**config.mk**
```make
export PLATFORM = ihp-sg13g2
export DESIGN_NAME = spi_register_write_decoder
export DESIGN_NICKNAME = d
export VERILOG_FILES = /design/src/rtl/spi_register_write_decoder.sv
export SDC_FILE = /design/constraint.sdc
export NUM_CORES = 1
export LEC_CHECK = 0
export ABC_AREA = 0
export BUFFER_PORTS_ARGS = -buffer_cell sg13g2_buf_2
export CORE_MARGIN = 20
export CORE_UTILIZATION = 59
export CTS_BUF_LIST = sg13g2_buf_2
export DETAILED_ROUTE_END_ITERATION = 8
export HOLD_SLACK_MARGIN = 0.03
export PLACE_DENSITY = 0.83
export SLEW_MARGIN = 20
export SYNTH_ARGS = -nofsm -noshare
export SYNTH_HDL_FRONTEND = slang
export SYNTH_SLANG_ARGS = --single-unit
export TNS_END_PERCENT = 5
```
**constraint.sdc**
```tcl
create_clock -name CLK -period 1.25 [get_ports CLK]
set_input_delay 0.0625 -clock CLK [delete_from_list [all_inputs] [get_ports CLK]]
set_output_delay 0.0625 -clock CLK [all_outputs]
set_load 0.05 [all_outputs]
```
**src/rtl/spi_register_write_decoder.sv**
```systemverilog
// SPI mode-0 write-only front end: turns address + data frames into
// single-cycle register write strobes with an auto-incrementing address.
module spi_register_write_decoder #(
  parameter int AddressWidth = 8,
  parameter int BitWidth     = 8
) (
  input  logic                    CLK,
  input  logic                    _RST,
  input  logic                    SCK,
  input  logic                    MOSI,
  input  logic                    _CS,
  output logic [AddressWidth-1:0] AddressBus,
  output logic [BitWidth-1:0]     DataOut,
  output logic                    _HOLD,
  output logic                    FrameError
);

  localparam int SW = (AddressWidth > BitWidth) ? AddressWidth : BitWidth;
  localparam int CW = $clog2(SW + 1);
  localparam logic [CW-1:0] ADDR_LAST = CW'(AddressWidth - 1);
  localparam logic [CW-1:0] DATA_LAST = CW'(BitWidth - 1);

  typedef enum logic [1:0] {IDLE, ADDR, DATA} state_t;

  logic sck_meta, sck_sync, sck_prev;
  logic mosi_meta, mosi_sync;
  logic cs_meta, cs_sync, cs_prev;
  logic [1:0] fill;
  logic armed;

  // The _CS synchroniser resets to "released", so arming waits until the
  // pipeline has been refilled from the pin; a _CS held low through reset
  // therefore never arms.
  always_ff @(posedge CLK or negedge _RST) begin
    if (!_RST) begin
      sck_meta  <= 1'b0;
      sck_sync  <= 1'b0;
      sck_prev  <= 1'b0;
      mosi_meta <= 1'b0;
      mosi_sync <= 1'b0;
      cs_meta   <= 1'b1;
      cs_sync   <= 1'b1;
      cs_prev   <= 1'b1;
      fill      <= '0;
      armed     <= 1'b0;
    end else begin
      sck_meta  <= SCK;
      sck_sync  <= sck_meta;
      sck_prev  <= sck_sync;
      mosi_meta <= MOSI;
      mosi_sync <= mosi_meta;
      cs_meta   <= _CS;
      cs_sync   <= cs_meta;
      cs_prev   <= cs_sync;
      fill      <= {fill[0], 1'b1};
      if (fill[1] && cs_sync) armed <= 1'b1;
    end
  end

  logic sck_rise, cs_fall, cs_rise;
  assign sck_rise = sck_sync & ~sck_prev;
  assign cs_fall  = ~cs_sync & cs_prev;
  assign cs_rise  = cs_sync & ~cs_prev;

  state_t                  state_q, state_n;
  logic [CW-1:0]           cnt_q, cnt_n;
  logic [SW-1:0]           shift_q, shift_n, shifted;
  logic [AddressWidth-1:0] ptr_q, ptr_n, addr_n;
  logic [BitWidth-1:0]     data_n;
  logic                    hold_n, ferr_n;

  assign shifted = {shift_q[SW-2:0], mosi_sync};

  always_ff @(posedge CLK or negedge _RST) begin
    if (!_RST) begin
      state_q    <= IDLE;
      cnt_q      <= '0;
      shift_q    <= '0;
      ptr_q      <= '0;
      AddressBus <= '0;
      DataOut    <= '0;
      _HOLD      <= 1'b1;
      FrameError <= 1'b0;
    end else begin
      state_q    <= state_n;
      cnt_q      <= cnt_n;
      shift_q    <= shift_n;
      ptr_q      <= ptr_n;
      AddressBus <= addr_n;
      DataOut    <= data_n;
      _HOLD      <= hold_n;
      FrameError <= ferr_n;
    end
  end

  always_comb begin
    state_n = state_q;
    cnt_n   = cnt_q;
    shift_n = shift_q;
    ptr_n   = ptr_q;
    addr_n  = AddressBus;
    data_n  = DataOut;
    hold_n  = 1'b1;
    ferr_n  = 1'b0;

    unique case (state_q)
      IDLE: begin
        if (cs_fall && armed) begin
          state_n = ADDR;
          cnt_n   = '0;
          shift_n = '0;
        end
      end
      ADDR: begin
        if (sck_rise) begin
          shift_n = shifted;
          if (cnt_q == ADDR_LAST) begin
            ptr_n   = shifted[AddressWidth-1:0];
            cnt_n   = '0;
            state_n = DATA;
          end else begin
            cnt_n = cnt_q + 1'b1;
          end
        end
      end
      DATA: begin
        if (sck_rise) begin
          shift_n = shifted;
          if (cnt_q == DATA_LAST) begin
            addr_n = ptr_q;
            data_n = shifted[BitWidth-1:0];
            hold_n = 1'b0;
            ptr_n  = ptr_q + 1'b1;
            cnt_n  = '0;
          end else begin
            cnt_n = cnt_q + 1'b1;
          end
        end
      end
      default: state_n = IDLE;
    endcase

    // Checked against the post-shift count so a bit arriving with the
    // _CS rise still completes its field without flagging an error.
    if (cs_rise) begin
      state_n = IDLE;
      if (cnt_n != '0) ferr_n = 1'b1;
      cnt_n = '0;
    end
  end

endmodule

```
==> qor.txt, run 1 <==
Site row count: 20
Count of mapped cells out of synthesis: 175
Number of antenna violations at the first check in global routing: 0
Pre-Repair DR Iteration Count: 4
CTS tree: built
Top library cells by usage in the layout, fill and taps aside: dfrbpq_1 (50), buf_2 (37), mux2_1 (15)
Remaining DRCs: 0
Share of cells above drive strength 1: 0.215
Per-cell via count in the routed design: 6.37
Crit path kind: reg2reg
Number of buffers inserted by post-CTS setup repair: 0
Top post-synthesis cells by area: dfrbpq_1 (63%), mux2_1 (7.0%), mux2_2 (3.6%), o21ai_1 (3.3%), and2_1 (2.3%)
Total nets after synthesis: 180
Inserted Clock Buffers: 9
Hold path startpoint: sck_meta
Critical register-to-register path startpoint: cnt_q[0]
Number of flip-flops and latches in the synthesized netlist: 50
Synthesis-to-finish area growth: 11.4%
Ant. Diodes: 0
Number of H-tree levels: 3
Last weighted congestion value of the routability-driven placer: 0.490
Power per Cell Area: 662 nW/µm²
Final Total Pwr: 2.85 mW
Max Fanout on Critical Path: 8
GRT overflow: 0
Unrepaired setup endpoints after global routing: false
Worst stage delay on the critical path: 0.23 ns
Placed wire-length estimate: 4.44 mm
Setup violators final: 0
CP max-delay cell: dfrbpq_1
Area post-placement: 4130 µm²
Count of inserted tapcells: 0
Per-instance average area after synthesis: 22.1 µm²
Worst ir drop on vdd: 6.96 mV
Critical Path End Type: flop
Result of the run: complete, no violations
Maximum number of pins on one net before global-route repair: 9
Leakage power: 136 nW
Number of violations reported at the end of detailed-routing iteration 0: 97
Final Instance Area: 4310 µm²
Y dimension of the die: 121 µm
Placeable core region: 6100 µm²
Starting utilization of the core area: 0.635
Hold slack final: 0.206 ns
Data arrival, critical path: 1.31 ns
Yosys synthesis warning count: 1
Clock root buffer master: buf_2
X dimension of the die: 121 µm
Pins over their fanout limit: 0
Share of the cycle needed by the critical path after routing: 0.930
Final Hold Violating Endpoints: 0
CP startpoint: cnt_q[0]
Die Outline Area: 14,600 µm²
Required time worst endpoint: 1.40 ns
Worst min path class: reg2reg
Tightest slew margin relative to the limit: 0.894
Post-synth cell types: 31
Register area share after synthesis: 0.633
Number of antenna-violating nets in the routed design: 0
Commonest non-fill, non-tap cell in the layout: dfrbpq_1
Nets@finish: 229
Slew at the pin closest to its max-slew limit: 0.266 ns
Overall fraction of global-route tracks in use: 0.0573
Cell depth of the worst flop-to-flop path: 5
Clock transition time at the flip-flop clock pins of the worst setup and hold paths: 0.07 ns
Shortest period the worst path allows: 1.16 ns
Library cell with the largest summed area after synthesis: dfrbpq_1
Clock buffer depth: 2
Number of clock sinks: 50
Setup crit start kind: flop
IO buf count: 22
Via count of the first global-routing pass: 1,494
Worst Hold Depth: 0
CP cell instances: nand2_1 > or3_2 > nor2_2 > buf_2 > mux2_2
Top achievable clock speed: 0.860 GHz
Max-Cap Viols: 0
Worst clock skew: 0.00395 ns
Sum of routed wire length over all layers: 5.82 mm
Average wire per standard cell: 25.5 µm
Global-route wire length before repair: 9.27 mm
Synth Cell Area: 3870 µm²
Number of pins with negative max-slew slack in the final report: 0
Final-layout setup total negative slack: 0 ns
Number of I/O pins: 23
Number of vias in the routed layout: 1,452
Area share of the largest cell type after synthesis: 0.633
Source-to-sink clock delay at the later pin of the worst-skew pair: 0.26 ns
-- power by group --
group	internal [mW]	switching (mW)
combinational	0.0717	0.0743
sequential	2.20	0.0320
clock	0.157	0.321
-- sequential cells by signal (all words and copies together), names as in the netlist --
name        count
sck_meta        1
cs_meta         1
state_q         2
mosi_meta       1
sck_prev        1
DataOut         8
cs_sync         1
FrameError      1
shift_q         7
fill            2
cs_prev         1
_HOLD           1
AddressBus      8
sck_sync        1
armed           1
ptr_q           8
cnt_q           4
mosi_sync       1
-- through the flow --
stage / worst slack [ns] / util / std cells
after floorplan: 0.178 / - / 175
after global placement: 0.144 / 0.677 / 209
after detailed placement: 0.0967 / 0.677 / 209
after CTS: 0.0805 / 0.707 / 228
after global routing: 0.00165 / 0.707 / 228
final: 0.0878 / 0.707 / 228
-- critical path, delay by kind of cell (launching register included) --
family / cells / cell delay [ns]
buffers and inverters: 1 / 0.17
DFF: 1 / 0.23
muxes: 1 / 0.20
and+or+nand+nor: 3 / 0.45
-- logic make-up after synthesis --
kind of cell / share of synthesized area
buf+inv: 0.0338
compound gates: 0.0792
flops: 0.633
xor+xnor: 0.0113
other cells: 0.00188
mux: 0.106
simple gates: 0.134
-- cell type report --
| class | instances | area [µm²] |
|---|---|---|
| clock inverters | 6 | 32.7 |
| multi-input cells | 109 | 1280 |
| inverters | 8 | 43.5 |
| repair buffers | 45 | 414 |
| clock buffers | 9 | 81.6 |
| tie cells | 1 | 7.26 |
| fillers | 272 | 1790 |
| flip-flops and latches | 50 | 2450 |
-- Yosys cell counts --
| cell type | n |
|---|---|
| and3_1 | 2 |
| or2_1 | 4 |
| nand3b_1 | 2 |
| nor3_1 | 2 |
| buf_8 | 2 |
| tiehi | 1 |
| nand2b_2 | 1 |
| nor4_1 | 2 |
| nand2_1 | 4 |
| inv_1 | 8 |
| mux2_2 | 7 |
| buf_1 | 3 |
| xnor2_1 | 3 |
| buf_2 | 2 |
| dfrbpq_1 | 50 |
| a21oi_1 | 8 |
| and2_1 | 10 |
| o21ai_1 | 14 |
| or3_2 | 1 |
| nor4_2 | 1 |
| nor2b_1 | 1 |
| mux2_1 | 15 |
| or2_2 | 1 |
| nand4_1 | 3 |
| a22oi_1 | 5 |
| a221oi_1 | 1 |
| a21o_1 | 3 |
| nand3_1 | 8 |
| nand2b_1 | 7 |
| nor2_2 | 1 |
| nor2_1 | 3 |
-- what timing repair did --
item                       in CTS  in global routing
gates resized for setup         0                  1
hold endpoints to repair        6                  0
setup endpoints to repair       0                  5
hold buffers                    4                  0
-- worst paths after layout --
check                      slack (ns)             to
max                              0.09     DataOut[7]
min                              0.21       sck_sync
max reg2reg                      0.09     DataOut[7]
min reg2reg                      0.21       sck_sync
max in group asynchronous        0.42  AddressBus[2]
min in group asynchronous        0.39     DataOut[3]
-- per-layer routing --
layer	vias to the layer above	routed length, µm	share of wire	global-route usage
Metal1	751	-	-	-
Metal2	660	3120	0.54	0.151
Metal3	39	2470	0.43	0.0853
Metal4	2	221	0.038	0.000992
Metal5	-	1	0.00017	0
(Power assumes the default switching activity.)
==> inputs of run 2 (changes only) <==
Settings changed: CORE_UTILIZATION 59 to 57, CTS_BUF_LIST sg13g2_buf_2 to default, PLACE_DENSITY 0.83 to 0.81.
==> run 2 against run 1 <==
Worst hold slack got worse by 0.0092 ns; sequential power about the same; first-iteration DRC count decreased by 16%; critical endpoint is now AddressBus[4].
==> qor.txt, run 2 (synthesized netlist as in run 1, its figures left out) <==
Area post-placement: 4140 µm²
Maximum number of pins on one net before global-route repair: 9
Number of violations reported at the end of detailed-routing iteration 0: 81
Number of antenna violations at the first check in global routing: 0
Remaining DRCs: 0
Global-route wire length before repair: 8.75 mm
Clock root buffer master: buf_4
Inserted Clock Buffers: 9
Tightest slew margin relative to the limit: 0.910
Result of the run: complete, no violations
GRT overflow: 0
Setup violators final: 0
CP max-delay cell: or3_2
Shortest period the worst path allows: 1.16 ns
Critical Path End Type: flop
Synthesis-to-finish area growth: 13.4%
Average wire per standard cell: 23.9 µm
Worst min path class: reg2reg
Site row count: 21
Pre-Repair DR Iteration Count: 4
Overall fraction of global-route tracks in use: 0.0544
Placed wire-length estimate: 4.11 mm
Nets@finish: 232
Worst path top cell family by delay: simple AND/OR/NAND/NOR gates
IO buf count: 22
Setup crit start kind: flop
Unrepaired setup endpoints after global routing: false
Final Hold Violating Endpoints: 0
CTS tree: built
Last weighted congestion value of the routability-driven placer: 0.477
Commonest non-fill, non-tap cell in the layout: dfrbpq_1
Number of vias in the routed layout: 1,442
Via count of the first global-routing pass: 1,461
Clock buffer depth: 2
Slew at the pin closest to its max-slew limit: 0.225 ns
Max-Cap Viols: 0
Starting utilization of the core area: 0.594
Number of clock sinks: 50
Worst stage delay on the critical path: 0.23 ns
Share of cells above drive strength 1: 0.212
Number of H-tree levels: 3
Setup slack on the worst flop-to-flop path: 0.09 ns
Hold slack final: 0.196 ns
Final-layout setup total negative slack: 0 ns
Required time worst endpoint: 1.36 ns
Sum of routed wire length over all layers: 5.53 mm
WP buf/inv: 1
Pins over their fanout limit: 0
Top library cells by usage in the layout, fill and taps aside: dfrbpq_1 (50), buf_2 (27), buf_1 (16)
Worst clock skew: 0.00493 ns
Worst ir drop on vdd: 6.98 mV
Crit path kind: reg2reg
Count of inserted tapcells: 0
Top achievable clock speed: 0.863 GHz
Die Outline Area: 15,000 µm²
Number of I/O pins: 23
Regs by FF count: AddressBus (8), DataOut (8), ptr_q (8)
Count of instances resized after the clock tree is built: 0
Ant. Diodes: 0
Power per Cell Area: 687 nW/µm²
Y dimension of the die: 122 µm
Number of pins with negative max-slew slack in the final report: 0
Final Instance Area: 4390 µm²
Data arrival, critical path: 1.27 ns
CP cell instances: nand2_1 > or3_2 > nor2_2 > buf_2 > mux2_1
X dimension of the die: 122 µm
Leakage power: 158 nW
Per-cell via count in the routed design: 6.24
Clock transition time at the flip-flop clock pins of the worst setup and hold paths: 0.05 ns
Max Fanout on Critical Path: 8
Placeable core region: 6520 µm²
Source-to-sink clock delay at the later pin of the worst-skew pair: 0.23 ns
Share of the cycle needed by the critical path after routing: 0.927
Number of antenna-violating nets in the routed design: 0
## run 2: changes by cell type in the layout (fill, tap and decap cells not counted), sizes merged
cell  delta
buf      +3
## run 2: path summary, 6_finish.rpt
kind,from,endpoint,depth (start not counted)
min,sck_meta,sck_sync,0
min in group asynchronous,_RST,shift_q[4],2
max reg2reg,cnt_q[0],AddressBus[4],5
max,cnt_q[0],AddressBus[4],5
max in group asynchronous,_RST,AddressBus[6],4
min reg2reg,sck_meta,sck_sync,0
## run 2: report_power, final
part / total (mW) / internal [mW] / switching (mW)
clock network: 0.613 / 0.280 / 0.334
registers: 2.24 / 2.21 / 0.0333
logic: 0.156 / 0.0768 / 0.0792
total: 3.01 / 2.57 / 0.446
## run 2: cell type report
cell class / count / area, µm²
sequential: 50 / 2450
fill: 307 / 2130
multi-input combinational: 109 / 1280
timing repair buffer: 48 / 441
clock buffer: 9 / 131
inverter: 8 / 43.5
clock inverter: 6 / 32.7
tie: 1 / 7.26
## run 2: repair_timing
| item | 4_1_cts | 5_1_grt |
|---|---|---|
| hold buffers | 4 | 0 |
| endpoints found under the hold margin | 4 | 0 |
| setup endpoints to repair | 0 | 4 |
| setup buffers | 0 | 2 |
## run 2: through the flow
stage	setup WS (ns)	cells	power, mW	utilization
finish	0.0918	231	3.01	0.673
global route	0.0246	231	3.10	0.673
CTS	0.0757	229	3.02	0.671
detailed placement	0.0936	210	2.41	0.635
global placement	0.142	210	2.40	0.635
floorplan	0.178	175	2.36	-
## run 2: worst register-to-register path, stage delays in order (launching register included)
cell and delay (ns):
dfrbpq_1 0.22, nand2_1 0.12, or3_2 0.23, nor2_2 0.12, buf_2 0.17, mux2_1 0.18
## run 2: metal layers
layer	wire length [µm]	part of all wire	track usage
Metal3	2410	0.44	0.0848
Metal5	0	0	0
Metal4	254	0.046	0.00357
Metal2	2870	0.52	0.136
